`src/rtl/qam_ramp_mapper.sv`:
```
// ---------------------------------------------------------------------------
// qam_ramp_mapper
//
// Baseband QAM constellation mapper with a built-in 12-bit ramp source for
// self-test. On every enabled clock the low bits of a 12-bit source word are
// split into I and Q Gray-coded level indices. Each index is mapped to an odd
// amplitude and scaled so that the outer constellation points sit just inside
// the signed 12-bit range.
//
// Ports:
//   i_dclk        sample clock; all state updates on its rising edge
//   i_rst_n       asynchronous, active-low reset
//   i_data[11:0]  external symbol bits, LSB-aligned
//   i_mode[2:0]   modulation select:
//                 0 BPSK, 1 QPSK, 2 16-QAM, 3 64-QAM, 4 256-QAM,
//                 5 1024-QAM, 6 4096-QAM, 7 reserved (outputs 0)
//   i_en          clock enable; when low, outputs and ramp counter hold
//   i_src_sel     0 = i_data, 1 = internal ramp counter
//   o_inphase     signed two's-complement I amplitude, registered
//   o_quadrature  signed two's-complement Q amplitude, registered
// ---------------------------------------------------------------------------
module qam_ramp_mapper (
    input  logic        i_dclk,
    input  logic        i_rst_n,
    input  logic [11:0] i_data,
    input  logic [2:0]  i_mode,
    input  logic        i_en,
    input  logic        i_src_sel,
    output logic [11:0] o_inphase,
    output logic [11:0] o_quadrature
);

    // Map one axis of m Gray-coded bits (m = 1..6) to a scaled odd amplitude.
    // m = 0 yields a zero mask and a zero scale, so the result is 0.
    function automatic logic [11:0] f_map_axis(input logic [5:0] i_bits,
                                               input logic [2:0] i_m);
        logic [5:0]         v_mask;
        logic [5:0]         v_bits;
        logic [5:0]         v_g;
        logic signed [23:0] v_amp;
        logic signed [23:0] v_scale;
        v_mask = 6'((7'd1 << i_m) - 7'd1);
        v_bits = i_bits & v_mask;
        // Gray to binary: each binary bit is the XOR of all Gray bits at or
        // above it. Bits above m are masked to zero, so starting the prefix
        // XOR at bit 5 is equivalent to starting it at bit m-1.
        v_g[5] = v_bits[5];
        for (int k = 4; k >= 0; k--) begin
            v_g[k] = v_g[k+1] ^ v_bits[k];
        end
        // Odd amplitude 2g - (2^m - 1).
        v_amp = $signed({17'd0, v_g, 1'b0}) - $signed({18'd0, v_mask});
        // Scale = floor(2047 / (2^m - 1)); the peak product is at most 2047,
        // so the low 12 bits of the product are the exact result.
        case (i_m)
            3'd1:    v_scale = 24'sd2047;
            3'd2:    v_scale = 24'sd682;
            3'd3:    v_scale = 24'sd292;
            3'd4:    v_scale = 24'sd136;
            3'd5:    v_scale = 24'sd66;
            3'd6:    v_scale = 24'sd32;
            default: v_scale = 24'sd0;
        endcase
        return 12'(v_amp * v_scale);
    endfunction

    logic [11:0] r_cnt;
    logic [11:0] r_inphase;
    logic [11:0] r_quadrature;

    logic [2:0]  w_m;
    logic        w_bpsk;
    logic        w_rsvd;
    logic [11:0] w_word;
    logic [5:0]  w_i_bits;
    logic [5:0]  w_q_bits;
    logic [11:0] w_i_amp;
    logic [11:0] w_q_amp;

    // Mode decode: bits per axis and the two special cases.
    always_comb begin
        w_m    = 3'd0;
        w_bpsk = 1'b0;
        w_rsvd = 1'b0;
        case (i_mode)
            3'd0: begin
                w_m    = 3'd1;
                w_bpsk = 1'b1;
            end
            3'd7:    w_rsvd = 1'b1;
            default: w_m = i_mode;
        endcase
    end

    // The ramp source uses the pre-increment count, so the value mapped on
    // an edge is the one the counter held just before that edge.
    assign w_word   = i_src_sel ? r_cnt : i_data;

    // Q takes w[m-1:0], I takes w[2m-1:m]; BPSK drives I from w[0] alone.
    assign w_q_bits = w_word[5:0];
    assign w_i_bits = w_bpsk ? w_word[5:0] : 6'(w_word >> w_m);

    assign w_i_amp  = w_rsvd ? 12'd0 : f_map_axis(w_i_bits, w_m);
    assign w_q_amp  = (w_rsvd || w_bpsk) ? 12'd0 : f_map_axis(w_q_bits, w_m);

    always_ff @(posedge i_dclk or negedge i_rst_n) begin
        if (!i_rst_n) begin
            r_cnt        <= 12'd0;
            r_inphase    <= 12'd0;
            r_quadrature <= 12'd0;
        end else if (i_en) begin
            // Counter runs on every enabled edge regardless of source select;
            // it wraps 4095 -> 0 naturally.
            r_cnt        <= r_cnt + 12'd1;
            r_inphase    <= w_i_amp;
            r_quadrature <= w_q_amp;
        end
    end

    assign o_inphase    = r_inphase;
    assign o_quadrature = r_quadrature;

endmodule

```
`config.mk`:
```
export PLATFORM = ihp-sg13g2
export DESIGN_NAME = qam_ramp_mapper
export DESIGN_NICKNAME = d
export VERILOG_FILES = /design/src/rtl/qam_ramp_mapper.sv
export SDC_FILE = /design/constraint.sdc
export NUM_CORES = 1
export LEC_CHECK = 0
export BUFFER_PORTS_ARGS = -buffer_cell sg13g2_buf_2
export CORE_ASPECT_RATIO = 0.75
export CORE_MARGIN = 20
export CORE_UTILIZATION = 55
export CTS_BUF_LIST = sg13g2_buf_8
export DETAILED_ROUTE_END_ITERATION = 12
export GPL_ROUTABILITY_DRIVEN = 1
export HOLD_SLACK_MARGIN = 0.12
export PLACE_DENSITY = 0.74
export SLEW_MARGIN = 20
export SYNTH_ARGS = -nofsm -noshare
export SYNTH_HDL_FRONTEND = slang
export SYNTH_SLANG_ARGS = --single-unit
```
`constraint.sdc`:
```
create_clock -name i_dclk -period 6.15 [get_ports i_dclk]
set_clock_uncertainty 0.05 [all_clocks]
set_input_delay 1.23 -clock i_dclk [delete_from_list [all_inputs] [get_ports i_dclk]]
set_output_delay 1.23 -clock i_dclk [all_outputs]
set_load 0.02 [all_outputs]
```
==> impl_metrics.env, run 1 <==
export IMPL_status="finished clean"
export IMPL_fill_cells=909
export IMPL_synthFlopType="dfrbpq_1"
export IMPL_multi_input_area_um2=6310
export IMPL_start_util=0.574
export IMPL_endpoint_kind="flop"
export IMPL_wl_per_cell_um=28.7
export IMPL_hold_depth=1
export IMPL_reg2reg_slack_ns=2.92
export IMPL_htreeDepth=3
export IMPL_min_from="r_cnt[11]"
export IMPL_tightest_slew_ns=0.437
export IMPL_hold_buffers=0
export IMPL_dpl_hpwl_um=18000
export IMPL_cts_tree="done"
export IMPL_cts_inserted_buffers=9
export IMPL_grt_pass1_vias=5413
export IMPL_final_period_utilization=0.765
export IMPL_clk_pin_slew_ns=0.03
export IMPL_slowest_delay_ns=0.34
export IMPL_layout_min_cycle_time_ns=4.70
export IMPL_overflow=0
export IMPL_clockPowerShare=0.140
export IMPL_setup_viol=0
export IMPL_syn_to_final_growth_pct=3.73
export IMPL_post_cts_setup_buffers=0
export IMPL_syn_nets=756
export IMPL_antenna_found_initial=0
export IMPL_slew_limit_headroom=0.826
export IMPL_critical_path_class="in -> reg"
export IMPL_synth_cell_area_um2=8890
export IMPL_r2r_end="o_inphase[9]"
export IMPL_worst_path_max_delay_cell="xnor2_1"
export IMPL_synth_seq_area_share=0.198
export IMPL_insertion_delay_ns=0.18
export IMPL_critical_path_top_delay_family="buffers and inverters"
export IMPL_avgViaCountPerCell=7.25
export IMPL_grt_start_max_net_pins=9
export IMPL_hold_worst_slack_ns=0.229
export IMPL_power_leakage_nw=428
export IMPL_ant_nets=0
export IMPL_reg2reg_from="r_cnt[0]"
export IMPL_fmax_mhz=213
export IMPL_cts_root_buf="buf_8"
export IMPL_ios=43
export IMPL_portBuffers=42
export IMPL_arrival_ns=4.71
export IMPL_cp_common_cell="buf_1"
export IMPL_rsz0062_at_grt="no"
export IMPL_worst_r2r_path_depth=16
export IMPL_design_area_um2=9220
export IMPL_finalHoldViolCount=0
export IMPL_drc=0
export IMPL_yosysWarnings=1
export IMPL_p_seq_frac=0.337
export IMPL_synth_cell_types=39
export IMPL_ir_worst_vdd_uv=3440
export IMPL_layout_common_cells="o21ai_1, nand2_1, nor2_1, buf_1, a21oi_1"
export IMPL_syn_inst=737
export IMPL_min_to="r_cnt[11]"
export IMPL_grt_pass1_wl_um=35200
export IMPL_p_sw_frac=0.395
export IMPL_final_nets=801
export IMPL_cellPowerDensity_nw_per_um2=142
export IMPL_wirelength_um=22500
export IMPL_critPathRequiredTime_ns=6.16
export IMPL_cts_resized=0
export IMPL_fp_dieH_um=150
export IMPL_hp_class="reg -> reg"
export IMPL_drv_fanout=0
export IMPL_grt_usage=0.108
export IMPL_num_tap_cells=0
export IMPL_yosys_register_bits=36
export IMPL_seq_area_um2=1760
export IMPL_row_count=28
export IMPL_drv_cap=0
export IMPL_n_antenna_cell=0
export IMPL_slew_viol_final=0
export IMPL_via_count=5684
export IMPL_internal_power_mw=0.793
export IMPL_firstDrtPassIters=5
export IMPL_setup_tns_ns=0
export IMPL_path_max_fanout=8
export IMPL_combPwrFrac=0.523
export IMPL_dp_cells=771
export IMPL_finalNonFillerCells=784
export IMPL_gp_congestion=0.563
export IMPL_cts_sinks=36
export IMPL_syn_avg_cell_area_um2=12.1
export IMPL_cts_path_max_buffers=2
export IMPL_p_switching_mw=0.517
export IMPL_critPathBufInv=5
export IMPL_die_area_um2=28000
export IMPL_drtIter0Drc=524
export IMPL_path_cells="buf_2 > buf_1 > buf_1 > buf_1 > mux2_1 > or3_1 > nor2b_1 > a221oi_1 > buf_1 > or2_1 > xnor2_1 > a221oi_1 > xnor2_1 > nor3_2 > a21oi_1 > xor2_1 > a221oi_1 > nor2_1 > xnor2_1 > mux2_1"
export IMPL_core_um2=15500
export IMPL_die_w_um=187
export IMPL_drive_gt1_frac=0.0804
export IMPL_place_area_um2=8990
export IMPL_final_common_cell="o21ai_1"
export IMPL_critPathLaunchType="input port"
area by class of cell:
class,instances,area share
clock buffers,9,0.0230
clock inverters,4,0.00236
repair buffers,103,0.0893
multi-input cells,614,0.684
flip-flops and latches,36,0.191
inverters,18,0.0106
worst max-delay path by stage:
stage | from | end | slack, ns | cells after the start
floorplan | i_src_sel | o_inphase[9] | 2.43 | 19
global placement | i_src_sel | o_inphase[9] | 1.52 | 20
detailed placement | i_src_sel | o_inphase[9] | 1.33 | 20
CTS | i_src_sel | o_inphase[9] | 1.51 | 20
global route | i_src_sel | o_inphase[10] | 1.23 | 19
finish | i_src_sel | o_inphase[9] | 1.45 | 20
power groups by stage:
stage / Sequential (mW) / Clock, mW / Combinational (mW)
after floorplan: 0.456 / 0 / 0.512
after global placement: 0.443 / 0 / 0.650
after detailed placement: 0.445 / 0 / 0.670
after CTS: 0.443 / 0.185 / 0.673
after global routing: 0.449 / 0.195 / 0.744
final: 0.442 / 0.183 / 0.685
kinds of logic (layout without fill, tap and decap cells):
logic type	after synthesis	in the layout	share of synthesized area
and+or+nand+nor	342	342	0.346
muxes	27	27	0.0577
xor gates and xnor gates	54	54	0.0882
AOI/OAI and AO/OA	191	191	0.217
buffers and inverters	87	134	0.0926
DFF	36	36	0.198
cells in the mapped netlist, drive strengths merged, types with 18 or more instances:
library cell / count / area share
nand3: 22 / 0.022
nor2: 71 / 0.059
dfrbpq: 36 / 0.20
inv: 18 / 0.011
a22oi: 21 / 0.026
mux2: 26 / 0.053
a221oi: 24 / 0.039
nand2b: 34 / 0.035
a21oi: 54 / 0.056
nand2: 78 / 0.064
xnor2: 42 / 0.069
buf: 69 / 0.082
and2: 25 / 0.026
o21ai: 86 / 0.088
nor3: 25 / 0.027
worst reg2reg max path, stage delays in order (launching register included):
cell,delay [ns]
dfrbpq_1,0.22
mux2_1,0.23
buf_1,0.22
or2_1,0.21
o21ai_1,0.15
or4_1,0.29
or3_1,0.20
nand2_1,0.08
xnor2_1,0.29
o21ai_1,0.15
nor4_2,0.25
xnor2_1,0.21
nor2_2,0.10
a221oi_1,0.19
nor2_1,0.07
xnor2_1,0.10
mux2_1,0.12
per-layer routing:
metal	global-route usage	vias to the layer above	wire length, um	share of wire
Metal2	0.257	2571	9910	0.44
Metal4	0.00375	19	2090	0.093
Metal5	0.000382	-	147	0.0065
Metal1	-	2690	-	-
Metal3	0.180	404	10300	0.46
registers in the layout (all words and copies together) (netlist names):
| name | cells |
|---|---|
| o_inphase | 12 |
| o_quadrature | 12 |
| r_cnt | 12 |
metrics by stage:
stage | setup WS, ns | util | power, mW
floorplan | 2.43 | - | 0.968
global placement | 1.52 | 0.580 | 1.09
detailed placement | 1.33 | 0.580 | 1.12
CTS | 1.51 | 0.595 | 1.30
global route | 1.23 | 0.595 | 1.39
finish | 1.45 | 0.595 | 1.31
No activity file was read; power rests on OpenSTA's default activity.
==> run 2: changes to the inputs <==
==> constraint.sdc (replaced) <==
create_clock -name i_dclk -period 4.9 [get_ports i_dclk]
set_clock_uncertainty 0.05 [all_clocks]
set_input_delay 0.98 -clock i_dclk [delete_from_list [all_inputs] [get_ports i_dclk]]
set_output_delay 0.98 -clock i_dclk [all_outputs]
set_load 0.02 [all_outputs]
==> impl_metrics.env, run 2 (synthesis gave the netlist of run 1 again) <==
export IMPL_via_count=5700
export IMPL_clk_pin_slew_ns=0.03
export IMPL_grt_pass1_wl_um=35200
export IMPL_cts_sinks=36
export IMPL_syn_to_final_growth_pct=3.82
export IMPL_wl_metal4_um=1960
export IMPL_drc=0
export IMPL_drtIter0Drc=509
export IMPL_fmax_mhz=242
export IMPL_utilization=0.596
export IMPL_path_cells="buf_2 > buf_1 > mux2_1 > buf_1 > nor3_1 > nor3_1 > a221oi_1 > buf_1 > or2_1 > mux2_1 > nand4_1 > nor2b_1 > a221oi_1 > xnor2_1 > nor2_2 > a221oi_1 > nor2_1 > xnor2_1 > mux2_1"
export IMPL_cts_resized=0
export IMPL_tightest_slew_ns=0.417
export IMPL_cellPowerDensity_nw_per_um2=178
export IMPL_firstDrtPassIters=5
export IMPL_gp_congestion=0.563
export IMPL_avgViaCountPerCell=7.26
export IMPL_critPathLaunchType="input port"
export IMPL_core_um2=15500
export IMPL_wirelength_um=22500
export IMPL_slew_viol_final=0
export IMPL_internal_power_mw=0.995
export IMPL_critPathRequiredTime_ns=4.91
export IMPL_ant_nets=0
export IMPL_critPathBufInv=4
export IMPL_total_power_mw=1.64
export IMPL_htreeDepth=3
export IMPL_worst_path_max_delay_cell="a221oi_1"
export IMPL_drv_cap=0
export IMPL_drv_fanout=0
export IMPL_endpoint_kind="flop"
export IMPL_rsz0062_at_grt="no"
export IMPL_finalHoldViolCount=0
export IMPL_wl_per_cell_um=28.7
export IMPL_final_nets=802
export IMPL_design_area_um2=9230
export IMPL_portBuffers=42
export IMPL_grt_usage=0.107
export IMPL_dr_wl_metal3_um=10200
export IMPL_p_sw_frac=0.395
export IMPL_insertion_delay_ns=0.17
export IMPL_ios=43
export IMPL_row_count=28
export IMPL_slew_limit_headroom=0.834
export IMPL_start_util=0.574
export IMPL_p_switching_mw=0.649
export IMPL_clockPowerShare=0.139
export IMPL_drive_gt1_frac=0.0803
export IMPL_cts_path_max_buffers=2
export IMPL_ir_worst_vdd_uv=2710
export IMPL_die_w_um=187
export IMPL_n_antenna_cell=0
export IMPL_hold_buffers=0
export IMPL_cts_inserted_buffers=9
export IMPL_power_leakage_nw=423
export IMPL_p_seq_frac=0.337
export IMPL_grt_start_max_net_pins=9
export IMPL_antenna_found_initial=0
export IMPL_drt_metal2_wl_um=10100
export IMPL_layout_min_cycle_time_ns=4.14
export IMPL_final_common_cell="o21ai_1"
export IMPL_combPwrFrac=0.524
export IMPL_fp_dieH_um=150
export IMPL_place_area_um2=9000
export IMPL_cts_root_buf="buf_8"
export IMPL_overflow=0
export IMPL_setup_viol=0
export IMPL_die_area_um2=28000
export IMPL_critical_path_class="in -> reg"
export IMPL_path_max_fanout=8
export IMPL_num_tap_cells=0
export IMPL_slowest_delay_ns=0.27
export IMPL_final_period_utilization=0.844
export IMPL_arrival_ns=4.14
export IMPL_cts_tree="done"
export IMPL_post_cts_setup_buffers=0
export IMPL_critical_path_top_delay_family="simple AND/OR/NAND/NOR gates"
export IMPL_status="finished clean"
export IMPL_hp_class="reg -> reg"
export IMPL_grt_pass1_vias=5371
export IMPL_setup_tns_ns=0
export IMPL_hold_worst_slack_ns=0.228
export IMPL_dpl_hpwl_um=18000
export IMPL_layout_common_cells="o21ai_1, nand2_1, nor2_1, buf_1, a21oi_1"
==> run 2: final timing paths <==
kind	from	end	slack, ns	depth (start not counted)
setup / recovery	i_src_sel	o_inphase[9]	0.76	19
hold / removal	r_cnt[11]	r_cnt[11]	0.23	1
setup reg to reg	r_cnt[5]	o_inphase[9]	1.72	17
hold reg to reg	r_cnt[11]	r_cnt[11]	0.23	1
max in group asynchronous	i_rst_n	r_cnt[9]	3.18	3
min in group asynchronous	i_rst_n	o_quadrature[5]	1.00	1
==> run 2: power groups by stage <==
stage               Clock (mW)  Combinational, mW  Sequential (mW)
floorplan                    0              0.643            0.572
global placement             0              0.818            0.556
detailed placement           0              0.841            0.558
CTS                      0.233              0.844            0.555
global route             0.245              0.931            0.564
finish                   0.229              0.861            0.554
==> run 2: final cells by class <==
type                    count  area, um^2
repair buffers            104         831
inverters                  18        98.0
multi-input cells         614        6310
clock buffers               9         212
fillers                   927        6260
clock inverters             4        21.8
flip-flops and latches     36        1760
==> run 2: layer usage <==
metal / up-vias / global-route usage / part of all wire
Metal1: 2696 / - / -
Metal2: 2618 / 0.256 / 0.45
Metal3: 359 / 0.178 / 0.45
Metal4: 27 / 0.00391 / 0.087
Metal5: - / 0 / 0.0095
==> run 2: through the flow <==
| stage | setup WS (ns) | instances |
|---|---|---|
| finish | 0.764 | 785 |
| CTS | 0.839 | 785 |
| detailed placement | 0.662 | 772 |
| floorplan | 1.43 | 737 |
| global route | 0.554 | 785 |
| global placement | 0.809 | 772 |
==> run 3: changes to the inputs <==
--- a/config.mk
+++ b/config.mk
@@ -13,7 +13,7 @@
 export DETAILED_ROUTE_END_ITERATION = 12
 export GPL_ROUTABILITY_DRIVEN = 1
 export HOLD_SLACK_MARGIN = 0.12
-export PLACE_DENSITY = 0.74
+export PLACE_DENSITY = 0.77
 export SLEW_MARGIN = 20
 export SYNTH_ARGS = -nofsm -noshare
 export SYNTH_HDL_FRONTEND = slang
==> constraint.sdc (replaced) <==
create_clock -name i_dclk -period 3.8 [get_ports i_dclk]
set_clock_uncertainty 0.05 [all_clocks]
set_input_delay 0.76 -clock i_dclk [delete_from_list [all_inputs] [get_ports i_dclk]]
set_output_delay 0.76 -clock i_dclk [all_outputs]
set_load 0.02 [all_outputs]
==> impl_metrics.env, run 3 (synthesis gave the netlist of run 1 again) <==
export IMPL_die_area_um2=28000
export IMPL_firstDrtPassIters=4
export IMPL_grt_usage=0.112
export IMPL_critPathLaunchType="input port"
export IMPL_layout_common_cells="buf_1, o21ai_1, nand2_1, nor2_1, a21oi_1"
export IMPL_path_cells="buf_2 > buf_1 > mux2_1 > or2_1 > o21ai_1 > nor4_1 > or4_1 > a22oi_1 > nand4_1 > a221oi_1 > nand2b_1 > xnor2_1 > o21ai_1 > or2_1 > nand4_1 > xor2_1 > a21oi_1"
export IMPL_wl_metal4_um=2630
export IMPL_path_max_fanout=8
export IMPL_hold_depth=1
export IMPL_ant_nets=0
export IMPL_n_antenna_cell=0
export IMPL_cts_sinks=36
export IMPL_grt_pass1_vias=5603
export IMPL_worst_path_max_delay_cell="mux2_1"
export IMPL_final_common_cell="buf_1"
export IMPL_cts_path_max_buffers=2
export IMPL_slew_limit_headroom=0.821
export IMPL_setup_viol=0
export IMPL_tightest_slew_ns=0.449
export IMPL_cts_tree="done"
export IMPL_finalNonFillerCells=816
export IMPL_arrival_ns=3.67
export IMPL_wl_per_cell_um=29.0
export IMPL_status="finished clean"
export IMPL_dp_cells=795
export IMPL_avgViaCountPerCell=7.37
export IMPL_cts_root_buf="buf_8"
export IMPL_ios=43
export IMPL_drtIter0Drc=529
export IMPL_drv_fanout=0
export IMPL_fp_dieH_um=150
export IMPL_syn_to_final_growth_pct=6.73
export IMPL_portBuffers=42
export IMPL_drc=0
export IMPL_hold_buffers=0
export IMPL_cellPowerDensity_nw_per_um2=229
export IMPL_critical_path_class="in -> reg"
export IMPL_total_power_mw=2.17
export IMPL_htreeDepth=3
export IMPL_dpl_hpwl_um=18900
export IMPL_die_w_um=187
export IMPL_dr_wl_metal3_um=10600
export IMPL_row_count=28
export IMPL_drive_gt1_frac=0.0858
export IMPL_power_leakage_nw=423
export IMPL_gp_congestion=0.593
export IMPL_final_nets=833
export IMPL_endpoint_kind="flop"
export IMPL_drv_cap=0
export IMPL_grt_pass1_wl_um=36500
export IMPL_hp_class="reg -> reg"
export IMPL_insertion_delay_ns=0.17
export IMPL_critPathRequiredTime_ns=3.80
export IMPL_fmax_mhz=272
export IMPL_drt_metal2_wl_um=10200
export IMPL_cts_inserted_buffers=9
export IMPL_overflow=0
export IMPL_final_period_utilization=0.967
export IMPL_slew_viol_final=0
export IMPL_hold_worst_slack_ns=0.230
export IMPL_core_um2=15500
export IMPL_ir_worst_vdd_uv=6980
export IMPL_via_count=6017
export IMPL_finalHoldViolCount=0
export IMPL_worst_r2r_path_depth=16
export IMPL_clk_pin_slew_ns=0.03
export IMPL_grt_start_max_net_pins=9
export IMPL_slowest_delay_ns=0.28
export IMPL_antenna_found_initial=0
export IMPL_utilization=0.613
export IMPL_num_tap_cells=0
export IMPL_wirelength_um=23700
export IMPL_layout_min_cycle_time_ns=3.68
export IMPL_start_util=0.574
-- run 3: cell types whose count changed in the layout (fill, tap and decap cells not counted) --
cell	before	now
buf_8	9	10
buf_1	62	87
buf_4	0	1
nor2b_1	15	14
nor2b_2	0	1
buf_2	42	46
-- run 3: path summary, 6_finish.rpt --
path                       slack [ns]       from         endpoint
min in group asynchronous        0.72    i_rst_n  o_quadrature[7]
setup reg to reg                 0.70   r_cnt[5]    o_inphase[10]
max in group asynchronous        2.25    i_rst_n    o_inphase[11]
hold / removal                   0.23  r_cnt[11]        r_cnt[11]
setup / recovery                 0.12  i_src_sel    o_inphase[10]
hold reg to reg                  0.23  r_cnt[11]        r_cnt[11]
-- run 3: cell type report --
cell class,instances,area (um^2)
clock buffers,9,212
clock inverters,4,21.8
fillers,860,6000
inverters,18,98.0
multi-input cells,614,6310
flip-flops and latches,36,1760
repair buffers,135,1090
-- run 3: critical path, delay by kind of cell --
| family | cells | cell delay [ns] |
|---|---|---|
| and+or+nand+nor | 7 | 1.17 |
| AOI/OAI and AO/OA | 5 | 0.91 |
| buffers and inverters | 2 | 0.30 |
| muxes | 1 | 0.28 |
| xor gates and xnor gates | 2 | 0.26 |
-- run 3: power breakdown --
part | internal (mW) | switching, mW
logic | 0.467 | 0.692
clock network | 0.177 | 0.117
registers | 0.661 | 0.0577
-- run 3: per-stage QoR --
stage	setup WS, ns	TNS (ns)	cell area (um^2)
2_1_floorplan	0.545	0	8890
3_3_place_gp	0.135	0	9190
3_5_place_dp	-0.0310	-0.0447	9190
4_1_cts	0.160	0	9420
5_1_grt	-0.0125	-0.0167	9490
6_report	0.125	0	9490
-- run 3: repair_timing --
| action | CTS | global route |
|---|---|---|
| setup buffers | 0 | 8 |
| gates resized for setup | 0 | 1 |
| endpoints found under the setup margin | 0 | 2 |
-- run 3: per-layer routing --
metal   part of all wire  up-vias  track usage
Metal1                 -     2756            -
Metal2              0.43     2694        0.267
Metal3              0.45      528        0.184
Metal4              0.11       39      0.00407
Metal5             0.010        -     0.000636
